`src/rtl/fifo_flow.sv`:
```
// -----------------------------------------------------------------------------
// fifo_flow
//
// Purpose
//   Synchronous FIFO between the link receiver and the router arbiter.
//   Provides an occupancy count, programmable almost-full/almost-empty
//   thresholds, and protected writes and reads: a write to a full FIFO or a
//   read from an empty one is rejected. Rejected requests set sticky error
//   flags. Read data is either registered (one-cycle latency) or
//   first-word-fall-through, selected at build time.
//
// Parameters
//   WIDTH     data word width
//   DEPTH     number of entries, must equal 2**ADDWIDTH
//   ADDWIDTH  pointer width
//   AF_LEVEL  almost_full when count >= AF_LEVEL   (1..DEPTH)
//   AE_LEVEL  almost_empty when count <= AE_LEVEL  (0..DEPTH-1)
//   FWFT      0: dataOut registered on an accepted read
//             1: head word shown on dataOut while not empty
//
// Ports
//   clk           clock; all state changes on the rising edge
//   reset         synchronous, active-high; overrides every other input
//   write, read   transfer requests
//   dataIn        write data
//   clear_err     clears overflow/underflow
//   dataOut       read data
//   full, almost_full, empty, almost_empty
//                 occupancy flags, decoded from the registered count
//   count         occupancy, 0..DEPTH
//   overflow      sticky: a write was rejected
//   underflow     sticky: a read was rejected
// -----------------------------------------------------------------------------
module fifo_flow #(
  parameter int WIDTH    = 32,
  parameter int DEPTH    = 32,
  parameter int ADDWIDTH = 5,
  parameter int AF_LEVEL = DEPTH - 2,
  parameter int AE_LEVEL = 1,
  parameter bit FWFT     = 1'b0
) (
  input  logic                clk,
  input  logic                reset,
  input  logic                write,
  input  logic                read,
  input  logic [WIDTH-1:0]    dataIn,
  input  logic                clear_err,
  output logic [WIDTH-1:0]    dataOut,
  output logic                full,
  output logic                almost_full,
  output logic                empty,
  output logic                almost_empty,
  output logic [ADDWIDTH:0]   count,
  output logic                overflow,
  output logic                underflow
);

  // Reject parameter sets that the pointer arithmetic cannot support.
  if (DEPTH != 2**ADDWIDTH) begin : g_bad_depth
    $error("fifo_flow: DEPTH must equal 2**ADDWIDTH");
  end
  if (AF_LEVEL < 1 || AF_LEVEL > DEPTH) begin : g_bad_af
    $error("fifo_flow: AF_LEVEL out of range 1..DEPTH");
  end
  if (AE_LEVEL < 0 || AE_LEVEL > DEPTH - 1) begin : g_bad_ae
    $error("fifo_flow: AE_LEVEL out of range 0..DEPTH-1");
  end

  localparam logic [ADDWIDTH:0] DEPTH_CNT = (ADDWIDTH + 1)'(DEPTH);
  localparam logic [ADDWIDTH:0] AF_CNT    = (ADDWIDTH + 1)'(AF_LEVEL);
  localparam logic [ADDWIDTH:0] AE_CNT    = (ADDWIDTH + 1)'(AE_LEVEL);

  logic [WIDTH-1:0]    mem [DEPTH];
  logic [ADDWIDTH-1:0] head;
  logic [ADDWIDTH-1:0] tail;
  logic                rd_ok;
  logic                wr_ok;

  // A read frees a slot in the same cycle, so a full FIFO may accept a
  // write alongside a read. An empty FIFO never accepts a read, even if a
  // write arrives in the same cycle.
  assign rd_ok = read & ~empty;
  assign wr_ok = write & (~full | rd_ok);

  // Flags decode the registered count only, so no combinational path runs
  // from write/read to them.
  assign full         = (count == DEPTH_CNT);
  assign empty        = (count == '0);
  assign almost_full  = (count >= AF_CNT);
  assign almost_empty = (count <= AE_CNT);

  // Pointers wrap naturally because DEPTH is a power of two.
  always_ff @(posedge clk) begin
    if (reset) begin
      head  <= '0;
      tail  <= '0;
      count <= '0;
    end else begin
      // NOTE: sequential state uses non-blocking assignments so every
      // register samples the pre-edge values of the others.
      if (wr_ok) head <= head + 1'b1;
      if (rd_ok) tail <= tail + 1'b1;
      count <= count + (ADDWIDTH + 1)'(wr_ok) - (ADDWIDTH + 1)'(rd_ok);
    end
  end

  // NOTE: the storage array is deliberately left out of reset. Reset makes
  // the contents unreachable through the pointers, and skipping the array
  // keeps it mappable onto RAM.
  always_ff @(posedge clk) begin
    if (wr_ok && !reset) mem[head] <= dataIn;
  end

  // Sticky error flags. A new error in the same cycle as clear_err keeps
  // the flag set.
  always_ff @(posedge clk) begin
    if (reset) begin
      overflow  <= 1'b0;
      underflow <= 1'b0;
    end else begin
      if (write && !wr_ok) overflow <= 1'b1;
      else if (clear_err)  overflow <= 1'b0;

      if (read && empty)   underflow <= 1'b1;
      else if (clear_err)  underflow <= 1'b0;
    end
  end

  if (FWFT) begin : g_fwft
    // The head word is visible while data is stored. Driving zero while
    // empty gives a defined value after reset.
    assign dataOut = empty ? '0 : mem[tail];
  end else begin : g_registered
    logic [WIDTH-1:0] dout_q;

    always_ff @(posedge clk) begin
      if (reset)      dout_q <= '0;
      else if (rd_ok) dout_q <= mem[tail];
    end

    assign dataOut = dout_q;
  end

endmodule

```
`config.mk`:
```
export PLATFORM = ihp-sg13g2
export DESIGN_NAME = fifo_flow
export DESIGN_NICKNAME = d
export VERILOG_FILES = /design/src/rtl/fifo_flow.sv
export SDC_FILE = /design/constraint.sdc
export NUM_CORES = 1
export LEC_CHECK = 0
export BUFFER_PORTS_ARGS = -buffer_cell sg13g2_buf_4
export CAP_MARGIN = 20
export CORE_MARGIN = 20
export CORE_UTILIZATION = 38
export CTS_BUF_LIST = sg13g2_buf_8
export CTS_CLUSTER_SIZE = 5
export DETAILED_ROUTE_END_ITERATION = 10
export PLACE_DENSITY = 0.51
export SYNTH_ARGS = -nofsm -noshare
export SYNTH_HDL_FRONTEND = slang
export SYNTH_SLANG_ARGS = --single-unit
```
`constraint.sdc`:
```
create_clock -name clk -period 1.9 [get_ports clk]
set_clock_uncertainty 0.1 [all_clocks]
set_input_delay 0.285 -clock clk [delete_from_list [all_inputs] [get_ports clk]]
set_output_delay 0.285 -clock clk [all_outputs]
set_load 0.02 [all_outputs]
```
==> impl_metrics.py, run 1 <==
metrics = {
    "floorplan": {
        "chipHeight_um": 535,
        "initial_utilization_pct": 38.3,
        "dieArea_sq_um": 286000,
        "io_pins": 81,
        "n_tap_cell": 0,
        "row_count": 130,
        "core_sq_um": 243000,
        "die_w_um": 535,
    },
    "sta": {
        "setup_slack_ns": 0.0847,
        "final-setup-viol-count": 0,
        "clock.fmax_mhz": 551,
        "layout_min_cycle_time_ns": 1.82,
        "fanout_violations": 1,
        "finalCritPeriodShare_pct": 95.5,
        "hold_viol": 0,
        "slew_violations": 0,
        "timing.hold.ws_ns": 0.211,
        "maxSlewHeadroom_pct": 82.2,
        "worst_slew_pin_slew_ns": 0.447,
        "rsz0062_at_grt": "yes",
    },
    "worst_setup_path": {
        "cp-end-kind": "flop",
        "worstSetupEndpoint": "mem[8][15]$_DFFE_PP_",
        "crit_type": "reg2reg",
        "worst_ep_arrival_time_ns": 2.11,
        "r2r_slack_ns": 0.08,
        "critical_path.max_fanout": 6,
        "critical_path.most_common_cell": "buf_2",
        "critPathRequiredTime_ns": 2.20,
        "start_kind": "flop",
        "cpPeakStageDelay_ns": 0.24,
        "crit_start": "count[3]$_SDFF_PP0_",
        "cp.depth": 12,
        "r2r_start": "count[3]$_SDFF_PP0_",
        "r2r_end": "mem[8][15]$_DFFE_PP_",
        "cp.buffers_inverters": 6,
        "path_delay_family": "buffers and inverters",
        "cp_cell_sequence": "or4_1 -> buf_1 -> nor4_2 -> buf_2 -> nand2b_2 -> or3_2 -> buf_8 -> nor2_2 -> buf_8 -> buf_2 -> buf_2 -> mux2_1",
        "reg2regPathDepth": 12,
        "slowest_stage": "or3_2",
    },
    "placed_design": {
        "gp_congestion": 0.471,
        "dp_slack_ns": -0.130,
        "placed_cells": 4880,
        "port_buffers": 80,
        "dp_hpwl_mm": 154,
    },
    "final_layout": {
        "drive_above_1_share_pct": 14.3,
        "fill_cells": 13500,
        "seq_area_sq_um": 52600,
        "syn_to_final_growth_pct": 20.3,
        "final_nets": 5260,
        "antenna-diode-count": 0,
        "stdcell_count": 5231,
        "utilization_pct": 46.0,
        "multi_input_area_sq_um": 34300,
    },
    "routing": {
        "avgViaCountPerCell": 5.86,
        "wl_per_cell_um": 40.1,
        "routed-via-count": 30700,
        "routed_wl_mm": 210,
        "ant_nets": 0,
        "dr.pass1.iters": 4,
        "drt_iter0_drc": 1057,
        "drcViolationCount": 0,
    },
    "grt": {
        "grtUsageTotal_pct": 9.36,
        "grt_max_degree": 17,
        "grt_pass1_wl_mm": 296,
        "antenna_found_initial": 2,
        "grt_overflow": 0,
        "first_global_vias": 33800,
    },
    "synthesis": {
        "synth_area_leader_cell": "dfrbpq_1",
        "synth_top_cell_area_share_pct": 56.6,
        "syn_area_sq_um": 93000,
        "seq_area_frac_synth_pct": 56.6,
        "synth.area.top_cells": "dfrbpq_1, mux2_1, mux4_1, buf_8, o21ai_1",
        "synth_cells": 3529,
        "synth_seq_cells": 1074,
        "postSynthAreaPerCell_sq_um": 26.3,
        "ys_types": 37,
        "ys_warn_count": 1,
    },
    "status": {
        "status": "finished with violations",
        "violations": "max-fanout violations",
    },
    "clock_tree": {
        "cts-htree-levels": 5,
        "numCtsBuffers": 264,
        "cts.sink_count": 1074,
        "cts.path.max_buffers": 4,
        "cts_tree": "built",
        "path_clk_slew_ns": 0.03,
        "clk_latency_ns": 0.52,
        "clk_root_buffer_cell": "buf_8",
    },
    "worst_hold_path": {
        "hp-class": "reg2reg",
    },
    "job": {
        "maxCapViolations": 0,
    },
    "power": {
        "vdd_drop_max_mv": 22.6,
        "power.total_mw": 60.8,
        "leakage_nw": 8960,
        "powerDensity_nw_per_um2": 544,
    },
}
==> cells in the mapped netlist <==
library cell / count
or2_2: 2
dfrbpq_1: 1074
buf_2: 57
buf_16: 21
nor3_2: 1
nor2b_2: 1
or2_1: 19
nor2_2: 4
nand4_1: 5
nand2_1: 53
a22oi_1: 30
and4_1: 2
mux4_1: 193
a21o_1: 14
nor4_2: 2
nor3_1: 22
and2_1: 17
xor2_1: 5
nand3_1: 45
inv_1: 16
nor2b_1: 24
tiehi: 1
nor2_1: 103
buf_8: 95
or3_1: 6
a21oi_1: 35
buf_1: 168
a221oi_1: 49
and3_1: 2
xnor2_1: 10
o21ai_1: 160
buf_4: 72
or4_1: 1
nand3b_1: 5
nor4_1: 2
mux2_1: 1104
nand2b_1: 109
==> cell families after synthesis <==
family | share of synthesized area (%)
flip-flops | 56.6
XOR/XNOR | 0.234
multiplexers | 29.5
other | 0.00781
AND/OR/NAND/NOR | 3.98
buffers and inverters | 6.52
AO/OA/AOI/OAI | 3.21
==> registers in the layout, summed over array words and instances (netlist names) <==
name,count
overflow,1
count,6
tail,5
underflow,1
dataOut,32
mem,1024
head,5
==> what timing repair did <==
action                                 CTS  global route
gates resized for setup                  3            80
setup buffers                            0            40
endpoints found under the hold margin  400             7
setup endpoints to repair                8           257
pin swaps                                0            17
hold buffers                            36             2
==> worst min-delay path by stage <==
stage,from,endpoint,slack (ns),depth (start not counted)
2_1_floorplan,mem[15][24]$_DFFE_PP_,mem[15][24]$_DFFE_PP_,0.20,1
3_3_place_gp,overflow$_SDFFE_PP0P_,overflow$_SDFFE_PP0P_,0.19,2
3_5_place_dp,mem[13][10]$_DFFE_PP_,mem[13][10]$_DFFE_PP_,0.21,1
4_1_cts,read,count[1]$_SDFF_PP0_,0.003,6
5_1_grt,dataIn[18],mem[26][18]$_DFFE_PP_,0.02,3
6_report,overflow$_SDFFE_PP0P_,overflow$_SDFFE_PP0P_,0.21,2
==> metal layers <==
metal,routed length (um),vias up,GRT usage (%)
Metal2,105000,14300,20.6
Metal3,103000,212,17.0
Metal4,1920,0,0.0875
Metal5,0,-,0
Metal1,-,16200,-
==> cell type report <==
class,instances,area share (%)
clock buffers,273,5.76
clock inverters,1,0.00487
inverters,16,0.0827
multi-input cells,2025,30.7
flip-flops and latches,1074,47.0
tie cells,1074,6.97
repair buffers,768,9.44
==> worst reg2reg max path: stages, from the launching register on <==
cell and delay, ns:
dfrbpq_2 0.18, or4_1 0.10, buf_1 0.08, nor4_2 0.04
buf_2 0.11, nand2b_2 0.13, or3_2 0.24, buf_8 0.10
nor2_2 0.09, buf_8 0.12, buf_2 0.10, buf_2 0.13
mux2_1 0.17
==> stage by stage <==
stage | TNS (ns) | area [sq um]
global route | -1.52 | 112000
CTS | -0.00299 | 111000
floorplan | 0 | 101000
finish | 0 | 112000
global placement | -3.16 | 104000
detailed placement | -0.512 | 104000
==> cell usage in the layout (no fill, tap or decap), types with 3 or more instances in the layout <==
cell and n:
a21o_1 14, nor3_2 3, buf_8 413, mux4_1 193, nand4_1 5, mux2_1 1104, a221oi_1 49, tiehi 1074
xor2_1 5, xnor2_1 10, o21ai_1 160, or2_1 19, buf_16 30, or3_1 5, nand2b_2 3, buf_4 134
nand2_1 53, nor2_2 12, buf_1 287, dfrbpq_1 1070, nor3_1 20, dfrbpq_2 4, nand3b_1 5, inv_1 16
buf_2 140, nand2b_1 106, nand3_1 45, nor2b_1 24, dlygate4sd3_1 37, a22oi_1 30, and2_1 17, a21oi_1 35
nor2_1 95
==> power breakdown <==
part / internal, mW / total (mW) / switching [mW]
logic: 5.87 / 10.2 / 4.35
registers: 32.7 / 33.3 / 0.605
clock network: 10.5 / 17.3 / 6.77
(Power assumes the default switching activity.)
==> inputs of run 2 (changes only) <==
--- a/config.mk
+++ b/config.mk
@@ -5,7 +5,7 @@
 export SDC_FILE = /design/constraint.sdc
 export NUM_CORES = 1
 export LEC_CHECK = 0
-export BUFFER_PORTS_ARGS = -buffer_cell sg13g2_buf_4
+export BUFFER_PORTS_ARGS = -buffer_cell sg13g2_buf_2
 export CAP_MARGIN = 20
 export CORE_MARGIN = 20
 export CORE_UTILIZATION = 38
@@ -16,3 +16,4 @@
 export SYNTH_ARGS = -nofsm -noshare
 export SYNTH_HDL_FRONTEND = slang
 export SYNTH_SLANG_ARGS = --single-unit
+export TNS_END_PERCENT = 100
==> run 2 against run 1 <==
Net effect: the flow still finishes with violations (max-fanout violations); critical path type is now in2reg; global-route usage shrank 0.11 points; cell area shrank 1.6%; critical endpoint is now mem[13][20]$_DFFE_PP_; combinational power shrank 4%; count of clock-buffer cells in the layout is the same.
==> impl_metrics.py, run 2 (synthesis results as in run 1) <==
metrics = {
    "status": {
        "status": "finished with violations",
        "violations": "max-fanout violations",
    },
    "sta": {
        "layout_min_cycle_time_ns": 1.84,
        "slew_violations": 0,
        "final-setup-viol-count": 0,
        "clock.fmax_mhz": 542,
        "hold_viol": 0,
        "worst_slew_pin_slew_ns": 0.427,
        "rsz0062_at_grt": "no",
        "fanout_violations": 2,
        "finalCritPeriodShare_pct": 97.1,
        "maxSlewHeadroom_pct": 83.0,
    },
    "final_layout": {
        "fill_cells": 13700,
        "final_nets": 5233,
        "multi_input_area_sq_um": 34300,
        "top_register": "mem",
        "final_cell_mix": "mux2_1, tiehi, dfrbpq_1",
        "final_common_cell": "mux2_1",
        "utilization_pct": 45.3,
        "seq_area_sq_um": 52600,
        "drive_above_1_share_pct": 13.4,
        "largest_register_ffs": 1024,
        "syn_to_final_growth_pct": 18.4,
    },
    "floorplan": {
        "n_tap_cell": 0,
        "core_sq_um": 243000,
        "row_count": 130,
        "io_pins": 81,
        "dieArea_sq_um": 286000,
        "chipHeight_um": 535,
        "die_w_um": 535,
        "initial_utilization_pct": 38.3,
    },
    "routing": {
        "wl_metal3_mm": 103,
        "wl_metal4_mm": 1.88,
        "wl_per_cell_um": 39.8,
        "avgViaCountPerCell": 5.88,
        "routed-via-count": 30600,
        "dr.pass1.iters": 4,
        "ant_nets": 0,
        "routed_wl_mm": 207,
        "drt_iter0_drc": 1249,
        "drcViolationCount": 0,
        "metal2_length_mm": 102,
    },
    "worst_setup_path": {
        "slowest_stage": "dlygate4sd3_1",
        "crit_start": "write",
        "worst_ep_arrival_time_ns": 2.12,
        "r2r_slack_ns": 0.08,
        "critical_path.most_common_cell": "buf_2",
        "start_kind": "input port",
        "reg2regPathDepth": 8,
        "crit_type": "in2reg",
        "cp.buffers_inverters": 6,
        "cp-end-kind": "flop",
        "r2r_start": "tail[2]$_SDFFE_PP0P_",
        "r2r_end": "dataOut[28]$_SDFFE_PP0P_",
        "critPathRequiredTime_ns": 2.18,
        "critical_path.max_fanout": 8,
        "path_delay_family": "buffers and inverters",
        "cpPeakStageDelay_ns": 0.35,
        "cp_cell_sequence": "dlygate4sd3_1 -> buf_2 -> inv_1 -> nor2_1 -> nor2b_2 -> nand3b_1 -> buf_2 -> nor2_1 -> buf_4 -> buf_2 -> mux2_1",
    },
    "power": {
        "power.total_mw": 60.4,
        "vdd_drop_max_mv": 19.0,
        "leakage_nw": 9020,
        "powerDensity_nw_per_um2": 549,
    },
    "worst_hold_path": {
        "whs_endpoint": "mem[25][17]$_DFFE_PP_",
        "hp-class": "reg2reg",
        "min_path_cells": 1,
        "holdCritStartpoint": "mem[25][17]$_DFFE_PP_",
    },
    "clock_tree": {
        "cts_tree": "built",
        "cts-htree-levels": 5,
        "clk_latency_ns": 0.50,
        "path_clk_slew_ns": 0.03,
        "numCtsBuffers": 264,
        "clk_root_buffer_cell": "buf_8",
        "cts.sink_count": 1074,
        "cts.path.max_buffers": 4,
    },
    "grt": {
        "grt_pass1_wl_mm": 294,
        "grtUsageTotal_pct": 9.25,
        "first_global_vias": 33900,
        "grt_max_degree": 17,
        "grt_overflow": 0,
        "antenna_found_initial": 2,
    },
    "job": {
        "maxCapViolations": 0,
    },
    "placed_design": {
        "dp_hpwl_mm": 154,
        "gp_congestion": 0.466,
        "port_buffers": 80,
    },
}
## run 2: power breakdown
| part | switching [mW] | total, mW | internal, mW |
|---|---|---|---|
| Clock | 6.77 | 17.3 | 10.5 |
| Sequential | 0.648 | 33.3 | 32.7 |
| Combinational | 4.28 | 9.75 | 5.48 |
| Total | 11.7 | 60.4 | 48.7 |
## run 2: worst max path at each step
stage / cells after the start / slack, ns / end
after floorplan: 11 / 0.27 / mem[20][10]$_DFFE_PP_
after global placement: 7 / -0.15 / dataOut[28]$_SDFFE_PP0P_
after detailed placement: 7 / -0.12 / dataOut[28]$_SDFFE_PP0P_
after CTS: 8 / 0.007 / mem[20][27]$_DFFE_PP_
after global routing: 8 / 0.001 / dataOut[28]$_SDFFE_PP0P_
final: 11 / 0.06 / mem[13][20]$_DFFE_PP_
## run 2: area by class of cell
type | count | area share [%]
antenna | 4 | 0.0198
timing repair buffer | 741 | 7.97
sequential | 1074 | 47.8
clock buffer | 273 | 5.85
inverter | 16 | 0.0808
clock inverter | 1 | 0.00495
tie | 1074 | 7.08
multi-input combinational | 2025 | 31.2
## run 2: repair_timing
item,in CTS,in global routing
setup buffers,1,1
setup endpoints to repair,17,82
gates resized for setup,4,15
endpoints found under the hold margin,186,0
hold buffers,38,0
## run 2: through the flow
stage                     worst slack, ns  instance area [sq um]  TNS [ns]  hold slack [ns]  cells
after floorplan                     0.271                 101000         0            0.197   4602
after global placement             -0.150                 103000    -13.15            0.189   4891
after detailed placement           -0.115                 103000    -0.830            0.194   4891
after CTS                         0.00659                 110000         0            0.184   5204
after global routing              0.00133                 110000         0            0.195   5204
final                              0.0560                 110000         0            0.212   5208
## run 2: layer usage
metal | track usage [%] | share of wire (%)
Metal5 | 0 | 0
Metal4 | 0 | 0.91
Metal3 | 17.0 | 50
Metal2 | 20.3 | 49
==> inputs of run 3 (changes only) <==
--- a/config.mk
+++ b/config.mk
@@ -12,6 +12,7 @@
 export CTS_BUF_LIST = sg13g2_buf_8
 export CTS_CLUSTER_SIZE = 5
 export DETAILED_ROUTE_END_ITERATION = 10
+export MAX_ROUTING_LAYER = Metal4
 export PLACE_DENSITY = 0.51
 export SYNTH_ARGS = -nofsm -noshare
 export SYNTH_HDL_FRONTEND = slang
==> run 3 against run 2 <==
Net effect: total power about the same; worst setup slack worse by 0.030 ns; register-to-register slack about the same; core utilization about the same; via count down 0.24%; the flow still finishes with violations (max-fanout violations); first-iteration DRC count down 2.1%; critical path depth unchanged; cell area about the same; largest power group unchanged; die area unchanged.
==> impl_metrics.py, run 3 (synthesis results as in run 1) <==
metrics = {
    "status": {
        "status": "finished with violations",
        "violations": "max-fanout violations",
    },
    "worst_setup_path": {
        "r2r_slack_ns": 0.09,
        "cp.buffers_inverters": 6,
        "crit_type": "in2reg",
        "critPathRequiredTime_ns": 2.18,
        "r2r_end": "mem[17][20]$_DFFE_PP_",
        "reg2regPathDepth": 9,
        "start_kind": "input port",
        "path_delay_family": "buffers and inverters",
        "worst_ep_arrival_time_ns": 2.15,
        "cp-end-kind": "flop",
        "critical_path.max_fanout": 8,
        "cpPeakStageDelay_ns": 0.35,
        "r2r_start": "count[2]$_SDFF_PP0_",
        "cp.depth": 11,
        "cp_cell_sequence": "dlygate4sd3_1 -> buf_2 -> inv_1 -> nor2_1 -> nor2b_2 -> nand3b_1 -> buf_2 -> nor2_1 -> buf_4 -> buf_2 -> mux2_1",
        "worstSetupEndpoint": "mem[13][20]$_DFFE_PP_",
        "critical_path.most_common_cell": "buf_2",
        "crit_start": "write",
        "slowest_stage": "dlygate4sd3_1",
    },
    "power": {
        "internal_power_mw": 48.7,
        "vdd_drop_max_mv": 19.0,
        "leakage_nw": 9020,
        "clock_power_share_pct": 28.7,
        "p_seq_share_pct": 55.2,
        "netSwitchingPower_mw": 11.7,
        "switching_share_pct": 19.4,
        "p_comb_share_pct": 16.1,
        "powerDensity_nw_per_um2": 549,
    },
    "worst_hold_path": {
        "hp-class": "reg2reg",
        "holdCritStartpoint": "mem[25][17]$_DFFE_PP_",
    },
    "routing": {
        "drcViolationCount": 0,
        "dr.pass1.iters": 4,
        "ant_nets": 0,
        "drt_iter0_drc": 1223,
        "wl_metal4_mm": 1.57,
        "wl_per_cell_um": 39.9,
        "metal2_length_mm": 103,
        "routed-via-count": 30600,
        "wl_metal3_mm": 103,
        "avgViaCountPerCell": 5.87,
        "routed_wl_mm": 207,
    },
    "grt": {
        "grt_max_degree": 17,
        "grt_overflow": 0,
        "grtUsageTotal_pct": 12.8,
        "first_global_vias": 34200,
        "grt_pass1_wl_mm": 294,
        "antenna_found_initial": 2,
    },
    "final_layout": {
        "final_nets": 5233,
        "final_common_cell": "mux2_1",
        "final_area_sq_um": 110000,
        "final_cell_mix": "mux2_1, tiehi, dfrbpq_1",
        "largest_register_ffs": 1024,
        "syn_to_final_growth_pct": 18.4,
        "fill_cells": 13700,
        "multi_input_area_sq_um": 34300,
        "top_register": "mem",
        "drive_above_1_share_pct": 13.3,
        "seq_area_sq_um": 52600,
    },
    "clock_tree": {
        "cts.sink_count": 1074,
        "cts.path.max_buffers": 4,
        "cts_tree": "built",
        "path_clk_slew_ns": 0.03,
        "cts-htree-levels": 5,
        "clk_latency_ns": 0.51,
        "clk_root_buffer_cell": "buf_8",
        "numCtsBuffers": 264,
    },
    "sta": {
        "rsz0062_at_grt": "no",
        "timing.hold.ws_ns": 0.212,
        "hold_viol": 0,
        "fanout_violations": 1,
        "worst_slew_pin_slew_ns": 0.416,
        "finalCritPeriodShare_pct": 98.6,
        "maxSlewHeadroom_pct": 83.4,
        "layout_min_cycle_time_ns": 1.87,
        "final-setup-viol-count": 0,
        "clock.fmax_mhz": 534,
        "slew_violations": 0,
    },
    "placed_design": {
        "gp_congestion": 0.571,
        "dpl_cell_area_sq_um": 103000,
        "dp_hpwl_mm": 154,
        "port_buffers": 80,
    },
    "floorplan": {
        "core_sq_um": 243000,
        "die_w_um": 535,
        "chipHeight_um": 535,
        "io_pins": 81,
        "dieArea_sq_um": 286000,
        "row_count": 130,
        "n_tap_cell": 0,
        "initial_utilization_pct": 38.3,
    },
    "job": {
        "maxCapViolations": 0,
    },
}
[run 3: cell type report]
cell class / instances / share of cell area, %
clock buffers: 273 / 5.85
inverters: 16 / 0.0808
clock inverters: 1 / 0.00495
tie cells: 1074 / 7.08
diodes: 1 / 0.00495
multi-input cells: 2025 / 31.2
flip-flops and latches: 1074 / 47.8
repair buffers: 741 / 7.97
[run 3: timing repair]
action / in CTS / in global routing
endpoints found under the setup margin: 17 / 77
setup buffers: 1 / 1
hold endpoints to repair: 186 / 0
resized for setup: 4 / 15
hold buffers: 38 / 0
[run 3: power groups by stage]
stage	combinational [mW]	clock (mW)	sequential, mW
global placement	9.71	0	33.6
floorplan	7.09	0	33.5
detailed placement	9.72	0	33.6
finish	9.75	17.3	33.3
global route	10.5	18.5	33.5
CTS	9.83	17.5	33.4
[run 3: metrics by stage]
| stage | setup WS, ns | std cells | total power, mW | util [%] | TNS, ns |
|---|---|---|---|---|---|
| 2_1_floorplan | 0.271 | 4602 | 40.6 | - | 0 |
| 3_3_place_gp | -0.150 | 4891 | 43.3 | 42.3 | -13.15 |
| 3_5_place_dp | -0.115 | 4891 | 43.4 | 42.3 | -0.830 |
| 4_1_cts | 0.00659 | 5204 | 60.7 | 45.3 | 0 |
| 5_1_grt | 0.00549 | 5204 | 62.4 | 45.3 | 0 |
| 6_report | 0.0263 | 5205 | 60.4 | 45.3 | 0 |
[run 3: layer usage]
layer	share of wire (%)	track usage [%]	vias up
Metal5	0	-	-
Metal4	0.76	0.0287	0
Metal3	50	17.0	217
Metal2	50	20.3	14200
Metal1	-	-	16100
[run 3: worst min path at each step]
stage,end,slack (ns),cells past startpoint
after global routing,mem[26][24]$_DFFE_PP_,0.19,3
after floorplan,mem[15][24]$_DFFE_PP_,0.20,1
after global placement,overflow$_SDFFE_PP0P_,0.19,2
after detailed placement,overflow$_SDFFE_PP0P_,0.19,2
after CTS,overflow$_SDFFE_PP0P_,0.18,5
final,mem[25][17]$_DFFE_PP_,0.21,1
